$ cat config.mk
export PLATFORM = ihp-sg13g2
export DESIGN_NAME = exe_mem_pipe_stage_flat
export DESIGN_NICKNAME = d
export VERILOG_FILES = /design/src/rtl/exe_mem_pipe_stage_pkg.sv /design/src/rtl/exe_mem_pipe_stage_if.sv /design/src/rtl/pipe_skid_buffer.sv /design/src/rtl/exe_mem_pipe_stage.sv /design/src/flat_wrapper.sv
export SDC_FILE = /design/constraint.sdc
export NUM_CORES = 1
export LEC_CHECK = 0
export BUFFER_PORTS_ARGS = -buffer_cell sg13g2_buf_2
export CORE_ASPECT_RATIO = 1.2
export CORE_MARGIN = 25
export CORE_UTILIZATION = 30
export CTS_CLUSTER_DIAMETER = 40
export CTS_CLUSTER_SIZE = 7
export DETAILED_ROUTE_END_ITERATION = 12
export GPL_TIMING_DRIVEN = 1
export PLACE_DENSITY = 0.58
export REMOVE_ABC_BUFFERS = 1
export SETUP_SLACK_MARGIN = 0.3
export SLEW_MARGIN = 20
export SYNTH_ARGS = -nofsm -noshare
export SYNTH_HDL_FRONTEND = slang
export SYNTH_HIERARCHICAL = 1
export SYNTH_SLANG_ARGS = --single-unit
$ cat constraint.sdc
create_clock -name clk -period 1.2 [get_ports clk]
set_input_delay 0.12 -clock clk [delete_from_list [all_inputs] [get_ports clk]]
set_output_delay 0.12 -clock clk [all_outputs]
set_load 0.02 [all_outputs]
$ cat src/rtl/exe_mem_pipe_stage_pkg.sv
// Shared defaults, state type and bundle sizing for the EXE->MEM pipeline stage
// and the generic skid buffer it is built on.
package exe_mem_pipe_stage_pkg;

  localparam int unsigned DEF_DATA_W = 32;
  localparam int unsigned DEF_PC_W   = 32;
  localparam int unsigned DEF_RD_W   = 5;
  localparam int unsigned DEF_STAT_W = 16;
  localparam int unsigned CTRL_W     = 3;

  typedef enum logic [1:0] {
    EMPTY = 2'd0,
    FULL  = 2'd1,
    SKID  = 2'd2
  } skidState_e;

  // Packed bundle width; field order pc, regWE, dataWE, regSel, rd, dataA, dataB, aluOut.
  function automatic int unsigned bundleWidth(input int unsigned pcW,
                                              input int unsigned rdW,
                                              input int unsigned dataW);
    return pcW + CTRL_W + rdW + 3 * dataW;
  endfunction

endpackage

$ cat src/rtl/exe_mem_pipe_stage_if.sv
// EXE->MEM handshake and bundle signals; master is the surrounding pipeline,
// slave is the pipe stage itself.
interface exe_mem_pipe_stage_if
  import exe_mem_pipe_stage_pkg::*;
#(
  parameter int unsigned DATA_W = DEF_DATA_W,
  parameter int unsigned PC_W   = DEF_PC_W,
  parameter int unsigned RD_W   = DEF_RD_W,
  parameter int unsigned STAT_W = DEF_STAT_W
);

  logic              in_valid;
  logic              in_ready;
  logic [PC_W-1:0]   pc_exe;
  logic              registerWriteEnable_i;
  logic              dataWriteEnable_i;
  logic              regSelect_i;
  logic [RD_W-1:0]   rd_i;
  logic [DATA_W-1:0] dataA_i;
  logic [DATA_W-1:0] dataB_i;
  logic [DATA_W-1:0] aluOut_i;

  logic              out_valid;
  logic              out_ready;
  logic [PC_W-1:0]   pc_mem;
  logic              registerWriteEnable_o;
  logic              dataWriteEnable_o;
  logic              regSelect_o;
  logic [RD_W-1:0]   rd_o;
  logic [DATA_W-1:0] dataA_o;
  logic [DATA_W-1:0] dataB_o;
  logic [DATA_W-1:0] aluOut_o;
  logic [STAT_W-1:0] stall_cycles;

  modport master (
    output in_valid, pc_exe, registerWriteEnable_i, dataWriteEnable_i, regSelect_i,
           rd_i, dataA_i, dataB_i, aluOut_i, out_ready,
    input  in_ready, out_valid, pc_mem, registerWriteEnable_o, dataWriteEnable_o,
           regSelect_o, rd_o, dataA_o, dataB_o, aluOut_o, stall_cycles
  );

  modport slave (
    input  in_valid, pc_exe, registerWriteEnable_i, dataWriteEnable_i, regSelect_i,
           rd_i, dataA_i, dataB_i, aluOut_i, out_ready,
    output in_ready, out_valid, pc_mem, registerWriteEnable_o, dataWriteEnable_o,
           regSelect_o, rd_o, dataA_o, dataB_o, aluOut_o, stall_cycles
  );

endinterface

$ cat src/rtl/pipe_skid_buffer.sv
// Generic valid/ready pipeline register: 2-entry skid (registered in_ready) or a
// single entry whose in_ready looks through to outReady.
module pipe_skid_buffer
  import exe_mem_pipe_stage_pkg::*;
#(
  parameter int unsigned W       = 32,
  parameter int unsigned SKID_EN = 1
) (
  input  logic         clk,
  input  logic         rst,
  input  logic         flush,
  input  logic         inValid,
  output logic         inReady_c,
  input  logic [W-1:0] inData,
  output logic         outValid,
  input  logic         outReady,
  output logic [W-1:0] outData
);

  skidState_e   state, stateNext;
  logic [W-1:0] mData, mDataNext;
  logic [W-1:0] sData, sDataNext;
  logic         xferIn, xferOut;

  assign outValid  = (state != EMPTY);
  assign outData   = mData;
  assign inReady_c = !rst && ((SKID_EN != 0) ? (state != SKID)
                                             : ((state == EMPTY) || outReady));
  assign xferIn    = inValid & inReady_c;
  assign xferOut   = outValid & outReady;

  always_ff @(posedge clk) begin
    if (rst) begin
      state <= EMPTY;
      mData <= '0;
      sData <= '0;
    end else begin
      state <= stateNext;
      mData <= mDataNext;
      sData <= sDataNext;
    end
  end

  // Flush drops validity only; held data stays put so bubble outputs remain stable.
  always_comb begin
    stateNext = state;
    mDataNext = mData;
    sDataNext = sData;
    if (flush) begin
      stateNext = EMPTY;
    end else begin
      case (state)
        EMPTY: begin
          if (xferIn) begin
            stateNext = FULL;
            mDataNext = inData;
          end
        end
        FULL: begin
          if (xferIn && xferOut) begin
            mDataNext = inData;
          end else if (xferOut) begin
            stateNext = EMPTY;
          end else if (xferIn) begin
            stateNext = SKID;
            sDataNext = inData;
          end
        end
        SKID: begin
          if (xferOut) begin
            stateNext = FULL;
            mDataNext = sData;
          end
        end
        default: stateNext = EMPTY;
      endcase
    end
  end

endmodule

$ cat src/rtl/exe_mem_pipe_stage.sv
// Elastic EXE->MEM pipeline register: packs the EXE bundle through a skid buffer,
// gates write enables on bubbles and counts MEM-side stall cycles.
module exe_mem_pipe_stage
  import exe_mem_pipe_stage_pkg::*;
#(
  parameter int unsigned DATA_W  = DEF_DATA_W,
  parameter int unsigned PC_W    = DEF_PC_W,
  parameter int unsigned RD_W    = DEF_RD_W,
  parameter int unsigned SKID_EN = 1,
  parameter int unsigned STAT_W  = DEF_STAT_W
) (
  input logic                 clk,
  input logic                 rst,
  input logic                 flush,
  exe_mem_pipe_stage_if.slave bus
);

  localparam int unsigned BUNDLE_W = bundleWidth(PC_W, RD_W, DATA_W);

  typedef struct packed {
    logic [PC_W-1:0]   pc;
    logic              regWE;
    logic              dataWE;
    logic              regSel;
    logic [RD_W-1:0]   rd;
    logic [DATA_W-1:0] dataA;
    logic [DATA_W-1:0] dataB;
    logic [DATA_W-1:0] aluOut;
  } bundle_t;

  bundle_t           inB, outB;
  logic              outValid;
  logic [STAT_W-1:0] stallCnt;

  assign inB.pc     = bus.pc_exe;
  assign inB.regWE  = bus.registerWriteEnable_i;
  assign inB.dataWE = bus.dataWriteEnable_i;
  assign inB.regSel = bus.regSelect_i;
  assign inB.rd     = bus.rd_i;
  assign inB.dataA  = bus.dataA_i;
  assign inB.dataB  = bus.dataB_i;
  assign inB.aluOut = bus.aluOut_i;

  pipe_skid_buffer #(
    .W       (BUNDLE_W),
    .SKID_EN (SKID_EN)
  ) u_skid (
    .clk       (clk),
    .rst       (rst),
    .flush     (flush),
    .inValid   (bus.in_valid),
    .inReady_c (bus.in_ready),
    .inData    (inB),
    .outValid  (outValid),
    .outReady  (bus.out_ready),
    .outData   (outB)
  );

  // Saturating stall counter; survives flush, cleared only by reset.
  always_ff @(posedge clk) begin
    if (rst) begin
      stallCnt <= '0;
    end else if (outValid && !bus.out_ready && (stallCnt != '1)) begin
      stallCnt <= stallCnt + STAT_W'(1);
    end
  end

  assign bus.out_valid             = outValid;
  assign bus.pc_mem                = outB.pc;
  assign bus.registerWriteEnable_o = outValid & outB.regWE;
  assign bus.dataWriteEnable_o     = outValid & outB.dataWE;
  assign bus.regSelect_o           = outB.regSel;
  assign bus.rd_o                  = outB.rd;
  assign bus.dataA_o               = outB.dataA;
  assign bus.dataB_o               = outB.dataB;
  assign bus.aluOut_o              = outB.aluOut;
  assign bus.stall_cycles          = stallCnt;

endmodule

$ cat src/flat_wrapper.sv
// flat-port wrapper written by rule: the top's interface ports become plain ports
module exe_mem_pipe_stage_flat import exe_mem_pipe_stage_pkg::*;
#(
  parameter int unsigned DATA_W  = DEF_DATA_W,
  parameter int unsigned PC_W    = DEF_PC_W,
  parameter int unsigned RD_W    = DEF_RD_W,
  parameter int unsigned SKID_EN = 1,
  parameter int unsigned STAT_W  = DEF_STAT_W
)
  (clk, rst, flush, bus_in_valid, bus_pc_exe, bus_registerWriteEnable_i, bus_dataWriteEnable_i, bus_regSelect_i, bus_rd_i, bus_dataA_i, bus_dataB_i, bus_aluOut_i, bus_out_ready, bus_in_ready, bus_out_valid, bus_pc_mem, bus_registerWriteEnable_o, bus_dataWriteEnable_o, bus_regSelect_o, bus_rd_o, bus_dataA_o, bus_dataB_o, bus_aluOut_o, bus_stall_cycles);
  exe_mem_pipe_stage_if #(.DATA_W(DATA_W), .PC_W(PC_W), .RD_W(RD_W), .STAT_W(STAT_W)) bus_i ();
  input logic clk;
  input logic rst;
  input logic flush;
  input wire logic [$bits(bus_i.in_valid)-1:0] bus_in_valid;
  input wire logic [$bits(bus_i.pc_exe)-1:0] bus_pc_exe;
  input wire logic [$bits(bus_i.registerWriteEnable_i)-1:0] bus_registerWriteEnable_i;
  input wire logic [$bits(bus_i.dataWriteEnable_i)-1:0] bus_dataWriteEnable_i;
  input wire logic [$bits(bus_i.regSelect_i)-1:0] bus_regSelect_i;
  input wire logic [$bits(bus_i.rd_i)-1:0] bus_rd_i;
  input wire logic [$bits(bus_i.dataA_i)-1:0] bus_dataA_i;
  input wire logic [$bits(bus_i.dataB_i)-1:0] bus_dataB_i;
  input wire logic [$bits(bus_i.aluOut_i)-1:0] bus_aluOut_i;
  input wire logic [$bits(bus_i.out_ready)-1:0] bus_out_ready;
  output wire logic [$bits(bus_i.in_ready)-1:0] bus_in_ready;
  output wire logic [$bits(bus_i.out_valid)-1:0] bus_out_valid;
  output wire logic [$bits(bus_i.pc_mem)-1:0] bus_pc_mem;
  output wire logic [$bits(bus_i.registerWriteEnable_o)-1:0] bus_registerWriteEnable_o;
  output wire logic [$bits(bus_i.dataWriteEnable_o)-1:0] bus_dataWriteEnable_o;
  output wire logic [$bits(bus_i.regSelect_o)-1:0] bus_regSelect_o;
  output wire logic [$bits(bus_i.rd_o)-1:0] bus_rd_o;
  output wire logic [$bits(bus_i.dataA_o)-1:0] bus_dataA_o;
  output wire logic [$bits(bus_i.dataB_o)-1:0] bus_dataB_o;
  output wire logic [$bits(bus_i.aluOut_o)-1:0] bus_aluOut_o;
  output wire logic [$bits(bus_i.stall_cycles)-1:0] bus_stall_cycles;
  assign bus_i.in_valid = bus_in_valid;
  assign bus_i.pc_exe = bus_pc_exe;
  assign bus_i.registerWriteEnable_i = bus_registerWriteEnable_i;
  assign bus_i.dataWriteEnable_i = bus_dataWriteEnable_i;
  assign bus_i.regSelect_i = bus_regSelect_i;
  assign bus_i.rd_i = bus_rd_i;
  assign bus_i.dataA_i = bus_dataA_i;
  assign bus_i.dataB_i = bus_dataB_i;
  assign bus_i.aluOut_i = bus_aluOut_i;
  assign bus_i.out_ready = bus_out_ready;
  assign bus_in_ready = bus_i.in_ready;
  assign bus_out_valid = bus_i.out_valid;
  assign bus_pc_mem = bus_i.pc_mem;
  assign bus_registerWriteEnable_o = bus_i.registerWriteEnable_o;
  assign bus_dataWriteEnable_o = bus_i.dataWriteEnable_o;
  assign bus_regSelect_o = bus_i.regSelect_o;
  assign bus_rd_o = bus_i.rd_o;
  assign bus_dataA_o = bus_i.dataA_o;
  assign bus_dataB_o = bus_i.dataB_o;
  assign bus_aluOut_o = bus_i.aluOut_o;
  assign bus_stall_cycles = bus_i.stall_cycles;
  exe_mem_pipe_stage #(.DATA_W(DATA_W), .PC_W(PC_W), .RD_W(RD_W), .SKID_EN(SKID_EN), .STAT_W(STAT_W)) u_core (.clk(clk), .rst(rst), .flush(flush), .bus(bus_i));
endmodule
==> results of run 1 <==
[critical path: stages (launching register included)]
cell and delay, ps:
dfrbpq_2 190, buf_1 80, buf_2 90, nor2_2 50, nand4_1 110, buf_2 130
buf_16 100, buf_8 80, buf_8 80, a221oi_1 210, nor3_1 100
[per-layer routing]
layer | vias to the layer above | track usage (%)
Metal3 | 235 | 14.46
Metal5 | - | 0
Metal4 | 0 | 0.02507
Metal1 | 7480 | -
Metal2 | 6347 | 17.39
[cells in the mapped netlist, types with 7 or more instances]
cell        n  area (µm²)
a21oi_1   145        1315
a221oi_1  137        1989
and2_1    140        1270
buf_1      56       406.4
buf_2      66       598.8
buf_4      21       304.8
buf_8      15       353.8
dfrbpq_1  290       14210
inv_1       7       38.10
mux2_1      8       145.2
nand2_1   277        2010
nand3_1    10       90.72
nand4_1     8       87.09
nor2_1     16       116.1
nor2b_1    11       99.79
nor3_1    284        2576
[what timing repair did]
| action | 4_1_cts | 5_1_grt |
|---|---|---|
| setup buffers | 40 | 20 |
| pin swaps | 151 | 133 |
| endpoints found under the setup margin | 303 | 304 |
| hold buffers | 136 | 0 |
| hold endpoints to repair | 146 | 0 |
| gates resized for setup | 315 | 213 |
[cell families (layout without fill, tap and decap cells)]
| group | after synthesis | count (layout) | share of synthesized area, % |
|---|---|---|---|
| simple gates | 765 | 765 | 25.02 |
| flops | 290 | 290 | 54.94 |
| compound gates | 284 | 284 | 12.85 |
| buf+inv | 165 | 958 | 6.581 |
| mux | 8 | 8 | 0.5613 |
| other cells | 2 | 290 | 0.05613 |
[power by group through the flow]
stage          logic, mW  registers [mW]  clock network, mW
2_1_floorplan      0.564            13.7                  0
3_3_place_gp        1.43            13.6                  0
3_5_place_dp        1.44            13.6                  0
4_1_cts             1.84            13.6               17.4
5_1_grt             2.11            13.6               17.9
6_report            1.94            13.6               17.3
[sequential cells by signal, summed over array words and instances (netlist names)]
register                 flops
u_core/u_skid/outData      136
u_core/bus.stall_cycles     16
u_core/u_skid/sData        136
u_core/u_skid/state          2
[final cells by class]
class / instances / area (µm²)
multi-input cells: 1057 / 10890
clock buffers: 109 / 4748
flip-flops and latches: 290 / 14210
fillers: 4559 / 40700
inverters: 7 / 38.10
clock inverters: 30 / 223.2
tie cells: 290 / 2105
repair buffers: 812 / 11980
[worst paths after layout]
check,slack (ps),cells past startpoint,end
max,-140,10,u_core/u_skid/outData[118]
min,80,3,u_core/u_skid/state[0]
min reg2reg,290,2,u_core/u_skid/sData[126]
max reg2reg,-140,10,u_core/u_skid/outData[118]
==> impl_metrics.json, run 1 <==
{
  "synth-seq-cells": 290,
  "worstPathArrival_ps": 1530,
  "vias_per_cell": 5.419,
  "ys_seq_area_share_pct": 54.94,
  "path_class": "reg2reg",
  "cp-start-kind": "flip-flop",
  "p_sw_mw": 5.588,
  "start_util_pct": 30.46,
  "tightest_slew_ps": 231.6,
  "sequentialPowerShare_pct": 41.4,
  "drc_errors": 0,
  "route.antenna.remaining_nets": 0,
  "fin_cells": 2595,
  "dr_wl_metal4_um": 1019,
  "r2r_start": "u_core/u_skid/state[1]",
  "slew_viol_final": 0,
  "metal2Wirelength_um": 36210,
  "dp.cells": 2260,
  "cts_tree": "done",
  "grt_pass1_vias": 15114,
  "synth_cells": 1514,
  "place_area_um2": 32350,
  "ys.flop_type": "dfrbpq_1",
  "fin_crit_ps": 1339,
  "cp_data_required_time_ps": 1390,
  "final_cell_mix": "buf_2 (354), tiehi (290), dfrbpq_1 (288)",
  "p_total_mw": 32.75,
  "setup_tns_ps": -7479,
  "startpoint": "u_core/u_skid/state[1]",
  "yosys_warnings": 5,
  "grt_overflow": 0,
  "rows": 84,
  "drive_gt1_share_pct": 34.37,
  "n_antenna_cell": 0,
  "clock-sinks": 290,
  "cts_max_path_buffers": 3,
  "preCtsSetupSlack_ps": -124.3,
  "p_clk_share_pct": 52.7,
  "worst_slew_margin_rel_pct": 90.76,
  "avgSynthCellArea_um2": 17.08,
  "netlist_area_um2": 25860,
  "taps": 0,
  "io_pins": 295,
  "drtIter0Drc": 788,
  "topRoutingLayerUsed": "Metal4",
  "vias": 14062,
  "p_sw_share_pct": 17.06,
  "whs_ps": 79.89,
  "antenna_found_initial": 0,
  "cts_buffers": 86,
  "clk_latency_ps": 320,
  "endpoint_kind": "flip-flop",
  "cap_violations": 0,
  "hold_class": "in2reg",
  "final_common_cell": "buf_2",
  "drt-total-wl_um": 73960,
  "setup_violations": 153,
  "core_area_um2": 84890,
  "clockRootBuffer": "buf_16",
  "setup_ws_ps": -138.6,
  "cts-htree-levels": 4,
  "area_growth_pct": 70.88,
  "hpwl_um": 55440,
  "intPower_mw": 27.16,
  "grt_max_degree": 17,
  "wl_per_cell_um": 28.50,
  "critPathMaxFanout": 8,
  "rsz0062_at_grt": "true",
  "hold_viol": 0,
  "violations": "fanout limit, setup timing",
  "grt_pass1_wl_um": 109400,
  "finClkSkew_ps": 7.605,
  "combPwrFrac_pct": 5.9,
  "min_from": "flush",
  "die-area_um2": 118200,
  "nets": 2685,
  "yosysUniqueCellTypes": 25,
  "drv_fanout": 1,
  "clk_pin_slew_ps": 20,
  "fp.dieH_um": 371.6,
  "gp_congestion": 0.5745,
  "first_pass_iters": 5,
  "final_cell_area_um2": 44190,
  "postLayoutCoreUtil_pct": 52.06,
  "die_w_um": 318.0,
  "status": "finished with violations",
  "grt_use_total_pct": 7.912,
  "portBuffers": 294,
  "p_leak_nw": 3005,
  "fmax_mhz": 747.1,
  "vdd_drop_max_uv": 15300,
  "period_share_pct": 111.5,
  "p_per_area_nw_per_um2": 741.1,
  "metal3_length_um": 36730
}
Power figures use the tool's default switching activity.
==> inputs of run 2 (changes only) <==
Settings changed: RECOVER_POWER from default to 25.
==> run 2 against run 1 <==
- the run still ends with fanout limit, setup timing unresolved
- non-clock buffer count unchanged
- flip-flop and latch count unchanged
- global-route usage unchanged
==> impl_metrics.json, run 2 (synthesis results as in run 1) <==
{
  "status": "finished with violations",
  "violations": "fanout limit, setup timing",
  "fp.dieH_um": 371.6,
  "grt_pass1_wl_um": 109400,
  "vdd_drop_max_uv": 15280,
  "r2r_start": "u_core/u_skid/state[1]",
  "die_w_um": 318.0,
  "endpoint_kind": "flip-flop",
  "drtIter0Drc": 769,
  "combPwrFrac_pct": 5.9,
  "cp-start-kind": "flip-flop",
  "n_antenna_cell": 0,
  "reg2reg_to": "u_core/u_skid/outData[64]",
  "grt_use_total_pct": 7.912,
  "drt-total-wl_um": 73920,
  "worst_slew_margin_rel_pct": 90.68,
  "cts_max_path_buffers": 3,
  "setup_violations": 152,
  "final_cell_area_um2": 44090,
  "taps": 0,
  "drc_errors": 0,
  "min_from": "flush",
  "p_total_mw": 32.72,
  "wl_per_cell_um": 28.49,
  "min_to": "u_core/u_skid/state[0]",
  "first_pass_iters": 5,
  "rr_worst_depth": 11,
  "drive_gt1_share_pct": 32.22,
  "finClkSkew_ps": 7.490,
  "final_cell_mix": "buf_2 (298), tiehi (290), dfrbpq_1 (288)",
  "fmax_mhz": 758.9,
  "hold_path_depth": 3,
  "antenna_found_initial": 0,
  "route.antenna.remaining_nets": 0,
  "vias": 14085,
  "regToRegSetupSlack_ps": -120,
  "clock-sinks": 290,
  "hpwl_um": 55440,
  "critPathMaxFanout": 8,
  "period_share_pct": 109.8,
  "rsz0062_at_grt": "true",
  "rows": 84,
  "setup_tns_ps": -7374,
  "setup_ws_ps": -117.7,
  "slew_viol_final": 0,
  "cp_data_required_time_ps": 1400,
  "p_clk_share_pct": 52.7,
  "p_per_area_nw_per_um2": 742.0,
  "final_common_cell": "buf_2",
  "p_sw_mw": 5.572,
  "hold_viol": 0,
  "path_class": "reg2reg",
  "clockRootBuffer": "buf_16",
  "p_sw_share_pct": 17.03,
  "portBuffers": 294,
  "grt_max_degree": 17,
  "io_pins": 295,
  "sequentialPowerShare_pct": 41.4,
  "start_util_pct": 30.46,
  "vias_per_cell": 5.428,
  "p_leak_nw": 3001,
  "nets": 2685,
  "grt_pass1_vias": 15114,
  "cts_tree": "done",
  "core_area_um2": 84890,
  "die-area_um2": 118200,
  "fin_crit_ps": 1318,
  "cts-htree-levels": 4,
  "clk_latency_ps": 320,
  "hold_class": "in2reg",
  "cts_buffers": 86,
  "grt_overflow": 0,
  "drv_fanout": 1,
  "place_area_um2": 32350,
  "tightest_slew_ps": 233.8,
  "clk_pin_slew_ps": 20,
  "area_growth_pct": 70.49,
  "worstPathArrival_ps": 1520,
  "gp_congestion": 0.5745,
  "intPower_mw": 27.14,
  "cap_violations": 0
}
==> run 2: cell count changes in the layout (fill, tap and decap cells not counted) <==
| cell | change |
|---|---|
| buf_1 | +56 |
| buf_2 | -56 |
==> run 2: power groups by stage <==
stage,clock network [mW],registers [mW],logic (mW)
final,17.2,13.6,1.92
after global routing,17.9,13.6,2.09
after CTS,17.4,13.6,1.84
after detailed placement,0,13.6,1.44
after global placement,0,13.6,1.43
after floorplan,0,13.7,0.564
==> run 2: worst max-delay path, cell delays in order, from the launching register on <==
cell and delay, ps:
dfrbpq_2 190, nor2b_2 110, buf_1 70, buf_1 60, nand3b_1 90, buf_4 120, buf_16 90, buf_8 80
buf_16 70, buf_8 70, a221oi_1 160, nor3_1 60
==> run 2: per-layer routing <==
layer / wire, µm / global-route usage [%] / up-vias
Metal5: 38 / 0 / -
Metal4: 1313 / 0.02507 / 7
Metal3: 36730 / 14.46 / 272
Metal2: 35840 / 17.39 / 6327
Metal1: - / - / 7479
==> run 2: what timing repair did <==
item,in CTS,in global routing
cloned,0,0
resized for setup,315,213
hold buffers,136,0
hold endpoints to repair,146,0
setup endpoints to repair,303,304
setup buffers,40,20
pin swaps,151,133
==> run 2: final cells by class <==
cell class,count,area [µm²]
Fill cell,4601,40800
Sequential cell,290,14210
Timing Repair Buffer,812,11870
Multi-Input combinational cell,1057,10890
Clock buffer,109,4748
Tie cell,290,2105
Clock inverter,30,223.2
Inverter,7,38.10
==> run 2: metrics by stage <==
step | util, % | hold slack, ps | instances | setup slack (ps)
6_report | 51.94 | 80.46 | 2595 | -117.7
3_3_place_gp | 38.10 | 283.8 | 2259 | -78.25
3_5_place_dp | 38.11 | 289.7 | 2260 | -124.3
5_1_grt | 51.94 | 53.78 | 2595 | -222.8
2_1_floorplan | - | 172.7 | 1644 | -6228
4_1_cts | 49.94 | 3.014 | 2575 | -122.2
==> run 2: worst max path at each step <==
stage / from / to / slack [ps] / cells after the start
detailed placement: bus_out_ready / u_core/u_skid/sData[57] / -120 / 10
global route: u_core/u_skid/state[1] / u_core/u_skid/outData[118] / -220 / 10
global placement: bus_out_ready / u_core/u_skid/outData[44] / -80 / 8
floorplan: u_core/u_skid/state[1] / u_core/u_skid/outData[0] / -6230 / 4
finish: u_core/u_skid/state[1] / u_core/u_skid/outData[64] / -120 / 11
CTS: u_core/u_skid/state[1] / bus_in_ready / -120 / 7
==> inputs of run 3 (changes only) <==
Settings changed: CTS_BUF_LIST from default to sg13g2_buf_8, GPL_ROUTABILITY_DRIVEN from default to 0.
==> run 3 against run 2 <==
- the run still ends with fanout limit, setup timing unresolved
- cell area fell by 5.3%
- non-clock buffer count shrank 16
- global-route usage down 0.23 points
- sequential share of layout area up 1.8 points
- highest routed layer unchanged
==> impl_metrics.json, run 3 (synthesis results as in run 1) <==
{
  "vias_per_cell": 5.457,
  "grt_max_degree": 17,
  "rr_worst_depth": 10,
  "postLayoutCoreUtil_pct": 49.20,
  "grt_util_metal2_pct": 16.60,
  "path_buf_inv": 6,
  "taps": 0,
  "period_share_pct": 113.4,
  "route.antenna.remaining_nets": 0,
  "setup_violations": 163,
  "tightest_slew_ps": 262.3,
  "die-area_um2": 118200,
  "crit_top_cell": "buf_8",
  "endpoint_kind": "flip-flop",
  "area_growth_pct": 61.52,
  "p_total_mw": 25.54,
  "whs_ps": 84.52,
  "hpwl_um": 55440,
  "top_usage_layer": "Metal2",
  "vdd_drop_max_uv": 32210,
  "final_cell_mix": "buf_2 (299), tiehi (290), dfrbpq_1 (280)",
  "grt_pass1_wl_um": 106200,
  "grt_use_total_pct": 7.681,
  "place_area_um2": 32350,
  "n_antenna_cell": 0,
  "final_cell_area_um2": 41770,
  "critPathMaxStageDelay_ps": 250,
  "hold_viol": 0,
  "antenna_found_initial": 0,
  "drive_gt1_share_pct": 35.13,
  "rsz0062_at_grt": "true",
  "cts-htree-levels": 4,
  "path_delay_family": "buffers and inverters",
  "r2r_start": "u_core/u_skid/state[1]",
  "setup_tns_ps": -10550,
  "hold_path_depth": 4,
  "path_depth": 10,
  "cts_buffers": 86,
  "p_per_area_nw_per_um2": 611.4,
  "startpoint": "u_core/u_skid/state[1]",
  "final_common_cell": "buf_2",
  "hold_class": "in2reg",
  "rows": 84,
  "worstPathArrival_ps": 1580,
  "dp.cells": 2260,
  "cap_violations": 0,
  "cp_data_required_time_ps": 1420,
  "setup_ws_ps": -161.2,
  "seqCellArea_um2": 14220,
  "clk_latency_ps": 350,
  "io_pins": 295,
  "wl_per_cell_um": 28.65,
  "fin_cells": 2579,
  "metal3_usage_pct": 14.25,
  "reg2reg_to": "u_core/u_skid/outData[54]",
  "p_leak_nw": 3070,
  "drtIter0Drc": 701,
  "core_area_um2": 84890,
  "start_util_pct": 30.46,
  "endpoint": "u_core/u_skid/outData[54]",
  "nFillCells": 4812,
  "grtUsagemetal4_pct": 0.04298,
  "portBuffers": 294,
  "multi_input_comb_area_um2": 11180,
  "fin_crit_ps": 1361,
  "status": "finished with violations",
  "clk_pin_slew_ps": 30,
  "worst_path_max_delay_cell": "a221oi_1",
  "worst_slew_margin_rel_pct": 89.54,
  "cts_max_path_buffers": 3,
  "slew_viol_final": 0,
  "first_pass_iters": 4,
  "drt-total-wl_um": 73880,
  "finClkSkew_ps": 13.76,
  "drv_fanout": 1,
  "fmax_mhz": 734.7,
  "nets": 2669,
  "drc_errors": 0,
  "grt_pass1_vias": 14806,
  "violations": "fanout limit, setup timing",
  "clockRootBuffer": "buf_8",
  "regToRegSetupSlack_ps": -160,
  "grt_overflow": 0,
  "cp_cell_sequence": "buf_1 -> buf_8 -> nor2_2 -> nand4_1 -> buf_2 -> buf_8 -> buf_8 -> buf_4 -> a221oi_1 -> nor3_1",
  "critPathMaxFanout": 8,
  "cts_tree": "done",
  "path_class": "reg2reg",
  "preCtsSetupSlack_ps": -124.3,
  "fp.dieH_um": 371.6,
  "vias": 14074,
  "die_w_um": 318.0,
  "cp-start-kind": "flip-flop",
  "clock-sinks": 290
}
[run 3: changes by cell type in the layout (fill, tap and decap cells not counted), sizes merged]
cell / before / now
buf: 785 / 765
dlygate4sd3: 136 / 137
inv: 37 / 40
[run 3: worst min path at each step]
stage,from,endpoint
after detailed placement,u_core/u_skid/sData[20],u_core/u_skid/sData[20]
after CTS,bus_in_valid,u_core/u_skid/state[0]
final,bus_in_valid,u_core/u_skid/state[0]
after global placement,u_core/u_skid/sData[68],u_core/u_skid/sData[68]
after global routing,bus_in_valid,u_core/u_skid/state[0]
after floorplan,rst,u_core/bus.stall_cycles[15]
[run 3: area by class of cell]
class	instances	share of cell area [%]
Inverter	7	0.09122
Multi-Input combinational cell	1057	26.78
Sequential cell	290	34.06
Clock inverter	33	0.6125
Tie cell	290	5.039
Timing Repair Buffer	796	27.44
Clock buffer	106	5.986
[run 3: worst min-delay path, stage by stage]
cell and delay, ps:
buf_2 90, o21ai_1 80, nand2b_1 50, a21oi_2 50
[run 3: repair_timing]
item,4_1_cts,5_1_grt
endpoints found under the hold margin,178,0
setup buffers,7,36
setup endpoints to repair,305,308
hold buffers,137,0
pin swaps,18,264
gates resized for setup,52,529
[run 3: where the power goes]
group,switching (mW),internal [mW]
logic,0.958,0.935
clock network,3.50,6.60
registers,0.105,13.4
[run 3: metal layers]
metal,routed length (µm),up-vias
Metal4,1073,4
Metal3,36840,179
Metal1,-,7450
Metal5,24,-
Metal2,35940,6441
